--- config.mk ---
export PLATFORM = asap7
export DESIGN_NAME = imem_program_loader_flat
export DESIGN_NICKNAME = d
export VERILOG_FILES = /design/src/rtl/imem_program_loader_if.sv /design/src/rtl/imem_program_loader.sv /design/src/flat_wrapper.sv
export SDC_FILE = /design/constraint.sdc
export NUM_CORES = 1
export LEC_CHECK = 0
export BUFFER_PORTS_ARGS = -buffer_cell BUFx2_ASAP7_75t_R
export CORE_ASPECT_RATIO = 2
export CORE_MARGIN = 1.2
export CORE_UTILIZATION = 45
export CORNER = BC
export CTS_CLUSTER_SIZE = 40
export DETAILED_ROUTE_END_ITERATION = 8
export GPL_TIMING_DRIVEN = 1
export PLACE_DENSITY_LB_ADDON = 0.05
export SYNTH_ARGS = -nofsm -noshare
export SYNTH_HDL_FRONTEND = slang
export SYNTH_SLANG_ARGS = --single-unit
--- constraint.sdc ---
# times in ps, capacitances in fF
create_clock -name clk -period 480 [get_ports clk]
set_clock_uncertainty 10 [all_clocks]
set_input_delay 48 -clock clk [delete_from_list [all_inputs] [get_ports clk]]
set_output_delay 48 -clock clk [all_outputs]
set_load 0.5 [all_outputs]
--- src/rtl/imem_program_loader_if.sv ---
// Command stream plus instruction-memory write bus for the program loader.
// The master side issues commands and consumes memory writes; the slave side
// is the loader itself.
interface imem_program_loader_if #(
  parameter int AW = 10
);
  logic          cmd_valid;
  logic          cmd_ready;
  logic [2:0]    cmd_kind;
  logic [4:0]    cmd_rs;
  logic [4:0]    cmd_rt;
  logic [4:0]    cmd_rd;
  logic [15:0]   cmd_imm;
  logic [25:0]   cmd_target;
  logic          cmd_last;
  logic          imem_we;
  logic [AW-1:0] imem_addr;
  logic [31:0]   imem_wdata;

  modport master (
    output cmd_valid, cmd_kind, cmd_rs, cmd_rt, cmd_rd, cmd_imm, cmd_target, cmd_last,
    input  cmd_ready, imem_we, imem_addr, imem_wdata
  );

  modport slave (
    input  cmd_valid, cmd_kind, cmd_rs, cmd_rt, cmd_rd, cmd_imm, cmd_target, cmd_last,
    output cmd_ready, imem_we, imem_addr, imem_wdata
  );
endinterface

--- src/rtl/imem_program_loader.sv ---
// imem_program_loader: packs symbolic commands into MIPS instruction words,
// writes them sequentially into instruction memory and holds the CPU stalled
// until a complete program has been loaded.
module imem_program_loader #(
  parameter int          AW        = 10,
  parameter int unsigned BASE_ADDR = 0
) (
  input  logic                 clk,
  input  logic                 rst_n,
  input  logic                 start,
  imem_program_loader_if.slave bus,
  output logic                 cpu_hold,
  output logic                 done,
  output logic                 err_ovf,
  output logic [AW:0]          count
);
  // Opcode / funct values shared with the pipeline decoder.
  localparam logic [5:0] OP_RTYPE = 6'b000000;
  localparam logic [5:0] OP_ORI   = 6'b001101;
  localparam logic [5:0] OP_LW    = 6'b100011;
  localparam logic [5:0] OP_SW    = 6'b101011;
  localparam logic [5:0] OP_BEQ   = 6'b000100;
  localparam logic [5:0] OP_JAL   = 6'b000011;
  localparam logic [5:0] FN_ADD   = 6'b100000;
  localparam logic [5:0] FN_SUB   = 6'b100010;

  localparam logic [2:0] K_ADD = 3'd0;
  localparam logic [2:0] K_SUB = 3'd1;
  localparam logic [2:0] K_ORI = 3'd2;
  localparam logic [2:0] K_LW  = 3'd3;
  localparam logic [2:0] K_SW  = 3'd4;
  localparam logic [2:0] K_BEQ = 3'd5;
  localparam logic [2:0] K_JAL = 3'd6;

  localparam logic [AW-1:0] BASE = AW'(BASE_ADDR);

  typedef enum logic [2:0] {S_IDLE, S_LOAD, S_DRAIN, S_DONE, S_ERR} state_t;

  typedef struct packed {
    logic [2:0]  kind;
    logic [4:0]  rs;
    logic [4:0]  rt;
    logic [4:0]  rd;
    logic [15:0] imm;
    logic [25:0] target;
    logic        last;
  } cmd_t;

  state_t        state, state_n;
  cmd_t          cmd;
  logic          rdy, hs, at_top, load_go;
  logic [AW-1:0] ptr;
  logic [AW:0]   count_q;
  logic          we_q, ovf_q, loaded;
  logic [AW-1:0] addr_q;
  logic [31:0]   wdata_q;

  // Field selection per kind; unused fields of a kind are simply dropped.
  function automatic logic [31:0] encode(input cmd_t c);
    case (c.kind)
      K_ADD:   return {OP_RTYPE, c.rs, c.rt, c.rd, 5'd0, FN_ADD};
      K_SUB:   return {OP_RTYPE, c.rs, c.rt, c.rd, 5'd0, FN_SUB};
      K_ORI:   return {OP_ORI, c.rs, c.rt, c.imm};
      K_LW:    return {OP_LW,  c.rs, c.rt, c.imm};
      K_SW:    return {OP_SW,  c.rs, c.rt, c.imm};
      K_BEQ:   return {OP_BEQ, c.rs, c.rt, c.imm};
      K_JAL:   return {OP_JAL, c.target};
      default: return 32'h0000_0000;  // nop
    endcase
  endfunction

  assign cmd = {bus.cmd_kind, bus.cmd_rs, bus.cmd_rt, bus.cmd_rd,
                bus.cmd_imm, bus.cmd_target, bus.cmd_last};

  // Ready depends on state only, so there is no valid->ready path.
  assign rdy     = (state == S_LOAD);
  assign hs      = bus.cmd_valid & rdy;
  assign at_top  = (ptr == {AW{1'b1}});
  assign load_go = start & ((state == S_IDLE) | (state == S_ERR));

  // State register.
  always_ff @(posedge clk) begin
    if (!rst_n) state <= S_IDLE;
    else        state <= state_n;
  end

  // Next-state logic.
  always_comb begin
    state_n = state;
    case (state)
      S_IDLE:  if (start) state_n = S_LOAD;
      S_LOAD: begin
        if (hs) begin
          if (cmd.last)    state_n = S_DRAIN;
          else if (at_top) state_n = S_ERR;
        end
      end
      S_DRAIN: state_n = S_DONE;
      S_DONE:  state_n = S_IDLE;
      S_ERR:   if (start) state_n = S_LOAD;
      default: state_n = S_IDLE;
    endcase
  end

  // Write pointer, word count, registered write port and status flags.
  always_ff @(posedge clk) begin
    if (!rst_n) begin
      ptr     <= BASE;
      count_q <= '0;
      we_q    <= 1'b0;
      addr_q  <= '0;
      wdata_q <= '0;
      ovf_q   <= 1'b0;
      loaded  <= 1'b0;
    end else begin
      we_q <= hs;
      if (load_go) begin
        ptr     <= BASE;
        count_q <= '0;
        ovf_q   <= 1'b0;
        loaded  <= 1'b0;
      end else if (hs) begin
        addr_q  <= ptr;
        wdata_q <= encode(cmd);
        // On the final command at the top address the pointer wraps harmlessly.
        ptr     <= ptr + AW'(1);
        count_q <= count_q + (AW+1)'(1);
        if (!cmd.last && at_top) ovf_q <= 1'b1;
      end
      if (state == S_DONE) loaded <= 1'b1;
    end
  end

  assign bus.cmd_ready  = rdy;
  assign bus.imem_we    = we_q;
  assign bus.imem_addr  = addr_q;
  assign bus.imem_wdata = wdata_q;
  assign done           = (state == S_DONE);
  assign cpu_hold       = !((state == S_IDLE) && loaded);
  assign err_ovf        = ovf_q;
  assign count          = count_q;
endmodule

--- src/flat_wrapper.sv ---
// flat-port wrapper written by rule: the top's interface ports become plain ports
module imem_program_loader_flat 
#(
  parameter int          AW        = 10,
  parameter int unsigned BASE_ADDR = 0
)
  (clk, rst_n, start, cpu_hold, done, err_ovf, count, bus_cmd_valid, bus_cmd_kind, bus_cmd_rs, bus_cmd_rt, bus_cmd_rd, bus_cmd_imm, bus_cmd_target, bus_cmd_last, bus_cmd_ready, bus_imem_we, bus_imem_addr, bus_imem_wdata);
  imem_program_loader_if #(.AW(AW)) bus_i ();
  input  logic clk;
  input  logic rst_n;
  input  logic start;
  output logic cpu_hold;
  output logic done;
  output logic err_ovf;
  output logic [AW:0] count;
  input wire logic [$bits(bus_i.cmd_valid)-1:0] bus_cmd_valid;
  input wire logic [$bits(bus_i.cmd_kind)-1:0] bus_cmd_kind;
  input wire logic [$bits(bus_i.cmd_rs)-1:0] bus_cmd_rs;
  input wire logic [$bits(bus_i.cmd_rt)-1:0] bus_cmd_rt;
  input wire logic [$bits(bus_i.cmd_rd)-1:0] bus_cmd_rd;
  input wire logic [$bits(bus_i.cmd_imm)-1:0] bus_cmd_imm;
  input wire logic [$bits(bus_i.cmd_target)-1:0] bus_cmd_target;
  input wire logic [$bits(bus_i.cmd_last)-1:0] bus_cmd_last;
  output wire logic [$bits(bus_i.cmd_ready)-1:0] bus_cmd_ready;
  output wire logic [$bits(bus_i.imem_we)-1:0] bus_imem_we;
  output wire logic [$bits(bus_i.imem_addr)-1:0] bus_imem_addr;
  output wire logic [$bits(bus_i.imem_wdata)-1:0] bus_imem_wdata;
  assign bus_i.cmd_valid = bus_cmd_valid;
  assign bus_i.cmd_kind = bus_cmd_kind;
  assign bus_i.cmd_rs = bus_cmd_rs;
  assign bus_i.cmd_rt = bus_cmd_rt;
  assign bus_i.cmd_rd = bus_cmd_rd;
  assign bus_i.cmd_imm = bus_cmd_imm;
  assign bus_i.cmd_target = bus_cmd_target;
  assign bus_i.cmd_last = bus_cmd_last;
  assign bus_cmd_ready = bus_i.cmd_ready;
  assign bus_imem_we = bus_i.imem_we;
  assign bus_imem_addr = bus_i.imem_addr;
  assign bus_imem_wdata = bus_i.imem_wdata;
  imem_program_loader #(.AW(AW), .BASE_ADDR(BASE_ADDR)) u_core (.clk(clk), .rst_n(rst_n), .start(start), .bus(bus_i), .cpu_hold(cpu_hold), .done(done), .err_ovf(err_ovf), .count(count));
endmodule
# Word level (Yosys, flattened, before mapping)
# Cells that the tools add are included.
word_totals:
  ff_bits: 69
  out_inout_bits: 58
  word_cells: 49
op_classes:
  add_sub_neg: 2
  n_eq_ne: 14
  muxes: 8
  bitwise_logic: 5
  n_reduce_logical: 12
ops:
  columns: ["cell", "n"]
  rows:
  - ["32-bit case mux with 7 select lines", 1]
  - ["3-bit by 2-bit equality test with 1-bit output, second input constant", 4]
  - ["3-bit equality test, second input constant", 4]
  - ["3-bit two-way mux", 4]
  - ["11-bit by 1-bit adder with 11-bit output, second input constant", 1]
  - ["10-bit by 1-bit adder with 10-bit output, second input constant", 1]
  - ["10-bit equality test, second input constant", 1]
  - ["3-bit case mux with 3 select lines", 1]
  - ["3-bit by 1-bit equality test with 1-bit output, second input constant", 2]
  - ["3-bit logical NOT", 2]
  - ["2-bit AND reduction", 2]
  - ["2-bit OR reduction", 2]
  - ["3-bit inequality test, second input constant", 1]
  - ["3-bit AND reduction", 1]
  - ["1-bit bitwise AND", 2]
  - ["1-bit logical AND", 2]
  - ["1-bit logical NOT", 2]
  - ["1-bit two-way mux", 2]
  - ["2-bit by 1-bit inequality test with 1-bit output, second input constant", 1]
  - ["2-bit inequality test, second input constant", 1]
  - ["1-bit NOT", 2]
  - ["2-bit nonzero test", 1]
  - ["1-bit OR", 1]

# Depth between registers and ports, before layout
# Gate-level depths: netlist of run 1.
logic_depth:
  word_depth: 5
  ltp_mapped: 7
  mapped_depth_nobuf: 4

# Least setup slack after synthesis of run 1
# No wires, ideal clock.
synth_path:
  kind: "register -> register"
  from: "register u_core.state[1]"
  to: "register u_core.ptr[8]"
  setup_ps: 15.0
  arrival_time_ps: 161.1
  path_slack_ps: 293.9
  path_stages_with_launch: 6
  n_path_buf: 1
  path_cell_list: "DFFHQNx1 -> NAND2x1 -> OA21x2 -> BUFx3 -> AND5x1 -> AO21x2"
synth_between:
  elab_chain_cells: 4
synth_lines:
  columns: ["item", "line", "text"]
  rows:
  - ["start: declaration", "imem_program_loader.sv:49", "state_t state, state_n;"]
  - ["start signal: assignment", "imem_program_loader.sv:84", "else state <= state_n;"]
  - ["3-bit equality test or 3-bit logical NOT (tied branches)", "imem_program_loader.sv:79", "assign load_go = start & ((state == S_IDLE) | (state == S_ERR));"]
  - ["1-bit OR", "imem_program_loader.sv:79", null]
  - ["1-bit bitwise AND", "imem_program_loader.sv:79", null]
  - ["2-bit OR reduction (no source line)", null, null]
  - ["end signal: assignment", "imem_program_loader.sv:126", "ptr <= ptr + AW'(1);"]
  - ["end: declaration", "imem_program_loader.sv:52", "logic [AW-1:0] ptr;"]
# Several ways; a longest one is shown, not always the timed one.
# A chain may end at the register's enable or synchronous reset.

# Worst setup path in the final report of run 1
layout_path:
  from: "register u_core.state[2]"
  to: "register u_core.wdata_q[22] (netlist: u_core.bus.imem_wdata[22])"
layout_between:
  elab_chain_cells: 5
layout_lines:
  columns: ["item", "line", "text"]
  rows:
  - ["3-bit equality test or 3-bit logical NOT (tied branches)", "imem_program_loader.sv:79", null]
  - ["1-bit OR", "imem_program_loader.sv:79", null]
  - ["1-bit bitwise AND", "imem_program_loader.sv:79", null]
  - ["1-bit NOT (no source line)", null, null]
  - ["2-bit AND reduction (no source line) *", null, null]
  - ["end signal: assignment", "imem_program_loader.sv:124", "wdata_q <= encode(cmd);"]
  - ["end: declaration", "imem_program_loader.sv:56", "logic [31:0] wdata_q;"]
# Mark *: on every way between the ends. The rest lies on a longest branch, timed or not.

==> flow_results.org, run 1 <==
** Synthesis
- Post-synth top area cell :: DFFHQNx1
- Async S/R FF share, synth :: 0
- The synthesized netlist occupies a cell area of 49.1 sq um.
- Of the post-synthesis cell area, the dominant cell type holds 0.404.
- Portion of the post-synthesis area used by sequential elements :: 0.404
- The most used flip-flop cell after synthesis is DFFHQNx1.
- Warnings, synthesis :: 1
- Synthesized area per cell :: roughly 0.13 sq um
- Number of nets in the synthesized netlist :: 446
- Number of library cell types mapped by synthesis :: 35
- In the post-synthesis netlist, the biggest area contributors are DFFHQNx1 (40%), OA211x2 (8.6%), INVx1 (6.6%).
- In this run, synthesis produced a sequential element count of 68.
- Post-synthesis instance total :: 381

** Final layout
- Ant diodes :: 0
- Leading cell type in the layout, fill and taps excluded :: BUFx2
- The multi-input combinational cells in the finished layout cover a total of between 20 and 25 sq um.
- Of the cells placed in the final design, the portion with a size suffix greater than 1 is 0.453.
- In the final design database the tool counted ~550 nets.
- Top library cells by usage in the layout, fill and taps aside :: BUFx2 (121), INVx1 (74), DFFHQNx1 (68)
- The finished layout holds 594 standard cells, fillers aside.
- Register Area :: just under 20 sq um
- Compared with the post-synthesis result, the final layout area differs by 20.9%.
- The layout has approximately 650 filler cells.

** Floorplanning
- The initial utilization of the core area, before any placement, comes to 0.462.
- During I/O placement, the number of pins put on the boundary was approximately 120.
- The initialized floorplan defines 54 standard-cell rows.
- Vertical die dimension :: around 17 um
- Core area :: 106 sq um
- The floorplan step defined a die boundary enclosing about 170 sq um.
- The die is a little under 10 um wide.

** Global routing
- Entering global routing, the biggest net connects 50 pins.
- In the global route stage, M3 resource usage came out at 0.139.
- Summed over all layers, the global routing overflow is 0.
- Number of global-route vias before repair :: around 3.8k
- M4 track demand over resource :: 0.0326
- The first global-routing pass estimated between 1.5 and 2 mm of wire.
- The global routing stage identified its most utilized layer as M2.
- Routing usage on M2 :: 0.160
- For this run, the total global-route usage over all layers was measured as 0.0780.

** Drt
- In the routed layout, each cell is associated on average with a via count of roughly 6.5.
- Post-route DRC violation count :: 0
- Final ANT Viol Nets :: 0
- Count of TritonRoute iterations in the first routing pass :: 4
- The routed design has ~1.1 mm of wire.
- After detailed routing, the average wire length per cell comes to ~1.8 um.
- Number of DRC markers after the initial detailed-route iteration :: between 100 and 150
- The final route contains ~3.8k vias.

** Min path
- Hold path startpoint :: bus_cmd_target[1]
- Worst Hold Path EP :: u_core.bus.imem_wdata[1]$_SDFFE_PN0P_
- Along the worst hold path, the cell count comes to 3.
- Hold/Removal Path Class :: in2reg

** CTS
- The clock drives 68 sinks.
- CTS resizes :: 0
- Buffers inserted to repair hold after CTS numbered 0.
- Clock latency on the worst-skew pair, taken at its later pin, is roughly 45 ps.
- After clock tree synthesis, the setup repair step added 0 buffers.
- In this run, CTS created clock tree buffers numbering 9.
- CTS max path bufs :: 2
- Clock tree synthesis selected as its root buffer the cell BUFx4.
- Clk slew on worst S/H paths :: about 15 ps
- TritonCTS clock tree :: built
- Maximum level of the CTS H-tree :: 3

** Setup path
- The worst setup path is launched from a flip-flop.
- Endpoint kind of the worst setup timing path :: flip-flop
- Maximum cell stage delay along the critical path :: between 80 and 90 ps
- The critical path goes through INVx4, OR3x1, BUFx3, AO221x1, OA211x2.
- Across all register-to-register paths, the minimum setup slack is around 200 ps.
- Worst-case reg-to-reg path depth :: 5
- Of all nets on the critical path, the largest fanout is 32.
- For the worst setup path, the data arrival time is between 300 and 400 ps.
- The number of buffers and inverters on the critical path is 2.
- STA puts the critical path data required time at between 500 and 600 ps.
- The cell family contributing the most delay on the critical path is simple AND/OR/NAND/NOR gates.
- Worst path slowest cell :: OR3x1
- The worst register-to-register path ends at u_core.bus.imem_wdata[22]$_SDFFE_PN0P_.
- Critical path class :: reg2reg
- Launching point of the worst reg2reg path :: u_core.state[2]$_SDFFE_PN0P_

** Timing
- Unrepaired setup endpoints after global routing :: false
- The total count of max-transition violations in the final report is 0.
- Final critical path time including I/O delays and setup :: 278 ps
- In the finished design, the share of the clock period the worst path needs comes to 0.579.
- The worst pin sits at a relative slew slack of 0.466.
- Summed over all failing endpoints, the final setup total negative slack is 0 ps.
- Endpoints failing hold :: 0
- Setup violations remaining at the end of the flow were counted as 0.
- At the pin with the least slew margin, the transition time is approximately 170 ps.
- Derived from the worst setup path, the maximum achievable clock frequency is around 3600 MHz.

** Power and ir drop
- The worst-case IR drop observed on VDD is roughly 0.0017 V.
- Power spread over the standard cell area amounts to roughly 7900 nW/um^2.
- In this run the static leakage power is roughly 35 nW.

** Placed design
- Placed Cells :: 583
- Estimated wirelength of the detail-placed design :: 798 um
- Final weighted congestion of routability-driven global placement :: ~0.53
- Number of port buffers :: roughly 120

** Run status
- Result of the run :: finished, final reports clean

** Run
- Across the run, the number of max-cap violations was 0.
synth_stat cells (all sizes together) (7+ instances only):
| library cell | n |
|---|---|
| AND2 | 7 |
| AND3 | 19 |
| AO21 | 18 |
| AO221 | 18 |
| BUF | 29 |
| DFFHQN | 68 |
| INV | 76 |
| NAND2 | 16 |
| OA21 | 23 |
| OA211 | 36 |
| OR3 | 14 |
| OR4 | 9 |
report_power, final:
group / internal (mW) / switching, mW
Clock: 0.0548 / 0.0681
Sequential: 0.237 / 0.00690
Combinational: 0.0561 / 0.0482
Total: 0.348 / 0.123
cell families after synthesis:
group / synth area share
flops: 0.404
other cells: 0.000892
simple gates: 0.170
xor+xnor: 0.00654
buf+inv: 0.131
compound gates: 0.287
worst register-to-register path: stages, from the launching register on:
cell and delay, ps:
DFFHQNx1 60, INVx4 14, OR3x1 82, BUFx3 55, AO221x1 31, OA211x2 26
registers in the layout (all words and copies together), names as in the netlist:
signal and flops:
u_core.loaded 1, u_core.ptr 10, u_core.state 3, u_core.bus.imem_we 1, u_core.bus.imem_addr 10, u_core.bus.imem_wdata 31, u_core.err_ovf 1, u_core.count 11
stage by stage:
| stage | cell area (sq um) | setup WS [ps] | util | total power [mW] | hold WS, ps |
|---|---|---|---|---|---|
| global route | 59.3 | 193 | 0.558 | 0.487 | 18.5 |
| floorplan | 49.1 | 294 | - | 0.332 | 25.2 |
| detailed placement | 58.2 | 200 | 0.547 | 0.357 | 28.5 |
| finish | 59.3 | 202 | 0.558 | 0.472 | 20.6 |
| CTS | 59.3 | 208 | 0.558 | 0.474 | 19.0 |
| global placement | 58.2 | 201 | 0.547 | 0.356 | 28.5 |
worst max-delay path by stage:
stage	end	depth (start not counted)	start	slack [ps]
after floorplan	u_core.ptr[8]$_SDFFE_PP0P_	5	u_core.state[1]$_SDFFE_PN0P_	294
after global placement	u_core.bus.imem_wdata[20]$_SDFFE_PN0P_	6	bus_cmd_valid	201
after detailed placement	u_core.bus.imem_wdata[17]$_SDFFE_PN0P_	6	bus_cmd_valid	200
after CTS	u_core.bus.imem_wdata[17]$_SDFFE_PN0P_	5	u_core.state[2]$_SDFFE_PN0P_	208
after global routing	u_core.bus.imem_wdata[20]$_SDFFE_PN0P_	5	u_core.state[2]$_SDFFE_PN0P_	193
final	u_core.bus.imem_wdata[22]$_SDFFE_PN0P_	5	u_core.state[2]$_SDFFE_PN0P_	202
cell type report:
type,instances,share of cell area
sequential,68,0.334
multi-input combinational,207,0.384
timing repair buffer,123,0.152
tie,1,0.000737
clock buffer,11,0.0194
inverter,76,0.0570
tap,108,0.0531
metal layers:
layer,up-vias,wire (um)
M7,-,0
M6,0,0
M5,0,104
M4,99,89
M3,237,465
M2,1967,415
M1,1546,-
Power figures use the tool's default switching activity.
==> run 2, diff against run 1 <==
--- a/config.mk
+++ b/config.mk
@@ -5,6 +5,7 @@
 export SDC_FILE = /design/constraint.sdc
 export NUM_CORES = 1
 export LEC_CHECK = 0
+export ABC_AREA = 1
 export BUFFER_PORTS_ARGS = -buffer_cell BUFx2_ASAP7_75t_R
 export CORE_ASPECT_RATIO = 2
 export CORE_MARGIN = 1.2
==> constraint.sdc (replaced) <==
# times in ps, capacitances in fF
create_clock -name clk -period 260 [get_ports clk]
set_clock_uncertainty 10 [all_clocks]
set_input_delay 26 -clock clk [delete_from_list [all_inputs] [get_ports clk]]
set_output_delay 26 -clock clk [all_outputs]
set_load 0.5 [all_outputs]
==> run 2 against run 1 <==
Compared with the run above: combinational power up 120%; final cell count grew 28%; clock-buffer cell count increased by 1; routed wire length is 18% higher; worst setup slack got worse by 160 ps; die area is 6.4% higher; final area is 22% higher; sequential power increased by 80%; sequential share of layout area fell by 6.1 points; highest routed layer unchanged.
==> flow_results.org, run 2 <==
** Floorplanning
- Site Rows :: 56
- The die covers between 150 and 200 sq um.
- Initial Util :: 0.460
- Core area :: approximately 120 sq um
- The die is roughly 18 um tall.
- During I/O placement, the number of pins put on the boundary was around 120.
- From left edge to right edge, the die measures 10.1 um.

** Synthesis
- Async S/R FF share, synth :: 0
- For this run, the number of Yosys warnings is 1.
- Top post-synthesis cells by area :: DFFHQNx1 (37%), AOI21x1 (11%), AO21x1 (6.1%)
- Number of library cell types mapped by synthesis :: 34
- Number of nets in the synthesized netlist :: about 480
- The synthesized design contains 68 register bits.
- After synthesis the cells add up to about 53 sq um.
- The synthesized design spends more area on one cell type than any other, namely DFFHQNx1.
- Most common cell in the synthesized netlist :: INVx1
- Post-synth top flop :: DFFHQNx1
- Post-synthesis instance total :: approximately 420
- Portion of the post-synthesis area used by sequential elements :: 0.375
- The share of synthesized area in the top cell type comes to 0.375.
- Synthesized area per cell :: roughly 0.13 sq um
- Top cell types by occurrence after synthesis :: INVx1 (73), DFFHQNx1 (68), AOI21x1 (52)

** Run status
- The run finished with clean final reports.

** Drt
- The routed design has around 1.3 mm of wire.
- Total M3 wirelength after detailed routing :: about 680 um
- Count of TritonRoute iterations in the first routing pass :: 2
- Number of vias in the routed layout :: about 4.4k
- Routed length on M4 :: 89 um
- Once detail routing completed, the nets flagged for antenna violations numbered 0.
- Wire per inst :: around 1.7 um
- The detailed router put a total of around 430 um of wire on M2.
- Post-route DRC violation count :: 0
- Using the TritonRoute via totals, the vias-per-cell ratio works out to 5.75.
- For this block, the initial DRC count from the detailed router was 59.

** Final layout
- In the final layout, the share of cells above drive strength 1 is 0.450.
- Top library cells by usage in the layout, fill and taps aside :: BUFx2 (231), INVx1 (73), DFFHQNx1 (68)
- 0 antenna diodes ended up in the layout.
- Counting the fill cells in the layout gives 674.
- In the final design database the tool counted ~710 nets.
- Summing all flip-flop and latch instances after layout gives between 15 and 20 sq um.
- Non-filler instance count after layout :: between 700 and 800
- Leaving out fill and tap cells, the most frequent cell in the layout is BUFx2.
- Area of the multi-input gates :: around 26 sq um
- Syn-to-layout area delta :: 37.0%
- Post-route design area :: just over 70 sq um
- The register with the most flip-flops in the layout has 31 of them.

** Setup path
- Arr. time, crit path :: about 250 ps
- Critical path class :: reg2reg
- STA classifies the critical path startpoint as a flip-flop.
- STA classifies the critical path endpoint as a flip-flop.
- Top fanout value on the critical path :: 25
- Req. time, crit path :: 290 ps

** CTS
- TritonCTS clock tree :: built
- CTS root buffer :: BUFx4
- Clk slew on worst S/H paths :: 17 ps
- At the later pin of the worst-skew pair, clock insertion delay measures 47 ps.
- The longest clock path from root to sink contains 2 buffers.
- Maximum level of the CTS H-tree :: 3
- Counting the buffers created by CTS gives 9.
- Once the clock tree was built, the resizer swapped 0 gates to a different size.
- After clock tree synthesis, the setup repair step added 0 buffers.
- Clock sinks :: 68

** Timing
- Final critical path time including I/O delays and setup :: between 200 and 250 ps
- Setup repair after global routing left no endpoint under its margin.
- Adding up every negative setup slack in the final design gives 0 ps.
- Final setup viols :: 0
- Endpoints failing hold :: 0
- Total count of max-transition violations in the final report :: 0
- Dividing the final minimum period by the clock period gives 0.836.
- Measured against its own limit, the worst slew margin works out to 0.716.
- Pin slew with the least headroom to its limit :: about 91 ps
- Upper clock frequency limit :: ~4600 MHz

** Placed design
- Routability-driven placement finished with a final weighted congestion of between 0.5 and 0.6.
- Placed Cells :: ~640
- After detailed placement, the total cell area comes to 62.6 sq um.
- Estimated wirelength of the detail-placed design :: ~950 um
- Number of port buffers :: around 120

** Global routing
- Entering global routing, the biggest net connects 38 pins.
- In the global route stage, overall resource usage came out at 0.0886.
- Gr ovfl total :: 0
- Number of global-route vias before repair :: approximately 4.5k
- Global-route wire length before repair :: between 2 and 2.5 mm

** Power and ir drop
- For this design the static power due to leakage is about 41 nW.
- The internal portion of the total power is about 0.7 mW.
- Power spread over the standard cell area amounts to between 10000 and 15000 nW/um^2.
- The analysis attributes to net switching a power of ~0.28 mW.
- The share of total power dissipated in combinational logic is 0.230.
- Total power for the finished layout comes to between 0.9 and 1 mW.
- Of the total power, the share spent switching nets is 0.286.
- Worst IR Drop VDD :: around 0.0038 V
- Of the total power, the clock network draws 0.324.
- Of the total power, registers draw 0.446.

** Run
- Across the run, the number of max-cap violations was 0.

** Min path
- Hold/Removal Path Class :: in2reg
[run 2: power groups by stage]
stage	Combinational (mW)	Clock, mW	Sequential (mW)
floorplan	0.140	0	0.452
global placement	0.184	0	0.453
detailed placement	0.185	0	0.453
CTS	0.227	0.322	0.438
global route	0.238	0.333	0.439
finish	0.227	0.319	0.438
[run 2: worst max-delay path, cell delays in order (launching register included)]
cell and delay, ps:
DFFHQNx1 50, INVx3 11, AND3x4 21, NAND2x2 16, BUFx3 36, AOI221x1 18
BUFx2 20, AOI21x1 8, BUFx2 13
[run 2: final timing paths]
| path | startpoint | to | slack, ps | cells past startpoint |
|---|---|---|---|---|
| min reg2reg | u_core.ptr[9]$_SDFFE_PP0P_ | u_core.ptr[9]$_SDFFE_PP0P_ | 26 | 1 |
| max | u_core.state[0]$_SDFFE_PN0P_ | u_core.bus.imem_wdata[14]$_SDFFE_PN0P_ | 43 | 8 |
| max reg2reg | u_core.state[0]$_SDFFE_PN0P_ | u_core.bus.imem_wdata[14]$_SDFFE_PN0P_ | 43 | 8 |
| min | bus_cmd_target[25] | u_core.bus.imem_wdata[25]$_SDFFE_PN0P_ | 2 | 3 |
[run 2: metrics by stage]
step | setup WS, ps | util | hold WS, ps
3_3_place_gp | 44.0 | 0.544 | 26.1
5_1_grt | 35.0 | 0.630 | 0.351
4_1_cts | 44.8 | 0.629 | 0.0211
3_5_place_dp | 41.8 | 0.544 | 26.4
2_1_floorplan | 84.9 | - | 16.2
6_report | 42.6 | 0.630 | 1.93
[run 2: what timing repair did]
item	in CTS	in global routing
hold buffers	109	1
endpoints found under the hold margin	31	1
setup endpoints to repair	0	0
[run 2: final cells by class]
cell class	count	area share
inverters	78	0.0488
well taps	112	0.0450
clock buffers	12	0.0219
tie cells	1	0.000603
flip-flops and latches	68	0.273
clock inverters	4	0.00462
multi-input cells	245	0.361
repair buffers	241	0.245
[run 2: logic make-up after synthesis]
| group | after synthesis | share of synthesized area |
|---|---|---|
| AOI/OAI and AO/OA | 154 | 0.332 |
| and+or+nand+nor | 91 | 0.162 |
| other | 1 | 0.000826 |
| buffers and inverters | 103 | 0.131 |
| DFF | 68 | 0.375 |
[run 2: layer usage]
layer | track usage | share of wire
M2 | 0.162 | 0.33
M4 | 0.0251 | 0.070
M7 | 0 | 0
M3 | 0.199 | 0.54
M6 | 0 | 0
M5 | 0.0405 | 0.056
==> run 3, diff against run 2 <==
==> constraint.sdc (replaced) <==
# times in ps, capacitances in fF
create_clock -name clk -period 221 [get_ports clk]
set_clock_uncertainty 10 [all_clocks]
set_input_delay 22.1 -clock clk [delete_from_list [all_inputs] [get_ports clk]]
set_output_delay 22.1 -clock clk [all_outputs]
set_load 0.5 [all_outputs]
==> run 3 against run 2 <==
Compared with the run above: power rose by 19%; routed wire length is 2.1% higher; final cell count up 3.0%; first-iteration DRC count grew 5.1%; register-to-register slack lost 32 ps; global-route usage increased by 0.34 points; utilization rose by 1.9 points; fmax increased by 3.4%; sequential power is 18% higher; critical path depth unchanged; die area stayed put; non-clock buffer count rose by 23.
==> flow_results.org, run 3 (synthesis gave the netlist of run 2 again) <==
** Final layout
- 0 antenna diodes ended up in the layout.
- Non-filler instance count after layout :: 784
- For this run, the share of the core covered by cells in the final layout is 0.649.
- Leading cell type in the layout, fill and taps excluded :: BUFx2
- In the final layout, the share of cells above drive strength 1 is 0.469.
- In the layout the commonest cells are BUFx2 (251), INVx1 (73), DFFHQNx1 (68).
- The final layout contains 732 nets.
- The register with the most flip-flops in the layout has 31 of them.
- Relative to the synthesized area, the layout overhead comes to 41.1%.
- Post-route design area :: 74.7 sq um

** Timing
- Upper clock frequency limit :: between 4000 and 5000 MHz
- Headroom to the max-slew limit came out at 0.744.
- The total count of max-transition violations in the final report is 0.
- The worst path needs between 200 and 250 ps of the cycle, external delays included.
- Worst-case hold slack :: ~1.5 ps
- Setup repair after global routing left no endpoint under its margin.
- Portion of the clock cycle consumed by the worst path in the final layout :: 0.952
- Summed negative setup slack over all endpoints :: 0 ps
- The worst path meets setup with 10.7 ps of slack.
- Endpoints failing hold :: 0
- At the pin with the least slew margin, the transition time is 81.8 ps.
- Setup violations remaining at the end of the flow were counted as 0.

** CTS
- Counting every sink on the clock net gives ~70.
- In this run the clock root is driven by a BUFx4.
- Insertion delay of the later-clocked pin in the worst-skew pair :: around 47 ps
- TritonCTS built the clock tree.
- Counting along the longest clock path gives a buffer depth of 2.
- The H-tree generated during clock tree synthesis spans 3 levels.
- Clk slew on worst S/H paths :: ~19 ps
- Post-CTS Setup Bufs :: 0
- Cts bufs inserted :: 9

** Drt
- After detailed routing, the number of remaining DRC violations is 0.
- In the routed layout, each cell is associated on average with a via count of between 5 and 6.
- Wire per inst :: 1.65 um
- Number of DRC markers after the initial detailed-route iteration :: between 60 and 70
- The detail route stage leaves a number of antenna-violating nets equal to 0.
- Count of TritonRoute iterations in the first routing pass :: 4
- Number of vias in the routed layout :: 4476
- Wires add up to 1.30 mm.

** Placed design
- After legalization and detailed placement, the total HPWL measured roughly 940 um.
- At the end of routability-driven placement, the weighted congestion stood at between 0.5 and 0.6.
- Placed Cells :: between 600 and 700
- Worst slack at placement :: 23.8 ps
- Input and output buffers added on the ports amount to around 120.
- Placed inst area :: ~63 sq um

** Run
- The tool flagged a number of max-cap violations equal to 0.

** Run status
- The flow ran to the end, and the final reports show no timing, DRC or antenna violations.

** Floorplanning
- Top Ports :: 123
- The total area inside the core boundary comes to between 100 and 150 sq um.
- In this run the core area contains 56 standard-cell rows.
- The initial utilization of the core area, before any placement, comes to 0.460.
- Vertical die dimension :: 17.7 um
- The die covers about 180 sq um.
- X dimension of the die :: a little over 10 um

** Power and ir drop
- Cell Pwr Density :: roughly 16000 nW/um^2
- Across the VDD grid, the largest voltage drop is just over 0.004 V.
- Overall power consumption after layout is estimated at about 1.2 mW.
- Pleak :: approximately 43 nW

** Setup path
- Terminus of the critical flop-to-flop path :: u_core.bus.imem_wdata[15]$_SDFFE_PN0P_
- The startpoint identified for the worst register-to-register timing path is u_core.state[0]$_SDFFE_PN0P_.
- Of all nets on the critical path, the largest fanout is 16.
- Req. time, crit path :: roughly 250 ps
- STA classifies the critical path endpoint as a flip-flop.
- The worst register-to-register path has a setup slack of around 11 ps.
- Counting cells, the worst reg-to-reg path comes to 8.
- At the worst endpoint, the arrival time is approximately 240 ps.
- Category of the worst setup path launch point :: flip-flop
- By startpoint and endpoint, the worst setup path is classified as reg2reg.

** Global routing
- The total overflow left after global routing is 0.
- Maximum number of pins on one net before global-route repair :: 33
- The first global-routing pass estimated roughly 2.1 mm of wire.
- For this run, the total global-route usage over all layers was measured as 0.0920.
- The number of global-route vias before repair is 4674.

** Min path
- In this run the worst hold path is classified as in2reg.
- Worst Hold Path EP :: u_core.bus.imem_wdata[20]$_SDFFE_PN0P_
- The worst hold path begins at bus_cmd_rt[4].
- Along the worst hold path, the cell count comes to 5.
==> run 3: cell count changes in the layout (fill, tap and decap cells not counted), sizes merged <==
cell | previous run | this run
BUF | 253 | 274
CKINVDC | 0 | 1
INV | 82 | 83
==> run 3: worst max-delay path: stages, from the launching register on <==
cell	delay [ps]
DFFHQNx1	49
INVx3	11
AND3x4	21
NAND2x2	27
BUFx6f	26
AOI221x1	13
BUFx2	19
AOI21x1	8
BUFx2	14
==> run 3: what timing repair did <==
item	CTS	global route
hold buffers	130	0
gates resized for setup	0	0
hold endpoints to repair	32	0
==> run 3: layer usage <==
metal | up-vias | track usage | wire (um)
M1 | 1859 | - | -
M4 | 77 | 0.0285 | 99
M7 | - | 0 | 0
M2 | 2305 | 0.174 | 437
M5 | 0 | 0.0405 | 75
M6 | 0 | 0 | 0
M3 | 235 | 0.201 | 684
==> run 3: power by group <==
| part | switching (mW) | internal, mW |
|---|---|---|
| clock | 0.195 | 0.175 |
| sequential | 0.0154 | 0.500 |
| combinational | 0.135 | 0.147 |
==> run 3: how the worst max path moves through the flow <==
stage	start	to	slack, ps	cells after the start
final	u_core.state[0]$_SDFFE_PN0P_	u_core.bus.imem_wdata[15]$_SDFFE_PN0P_	11	8
after global routing	u_core.state[0]$_SDFFE_PN0P_	u_core.bus.imem_wdata[15]$_SDFFE_PN0P_	0.7	8
after CTS	u_core.state[0]$_SDFFE_PN0P_	u_core.bus.imem_wdata[15]$_SDFFE_PN0P_	14	8
after detailed placement	u_core.state[0]$_SDFFE_PN0P_	u_core.ptr[0]$_SDFFE_PP0P_	24	6
after global placement	u_core.state[0]$_SDFFE_PN0P_	u_core.ptr[0]$_SDFFE_PP0P_	27	6
after floorplan	u_core.state[0]$_SDFFE_PN0P_	u_core.count[8]$_SDFFE_PP0P_	46	7
==> run 3: final cells by class <==
| type | instances | area (sq um) |
|---|---|---|
| fillers | 619 | 40.4 |
| multi-input cells | 245 | 26.2 |
| flip-flops and latches | 68 | 19.8 |
| repair buffers | 264 | 19.8 |
| inverters | 78 | 3.54 |
| well taps | 112 | 3.27 |
| clock buffers | 10 | 1.36 |
| clock inverters | 6 | 0.729 |
| tie cells | 1 | 0.0437 |
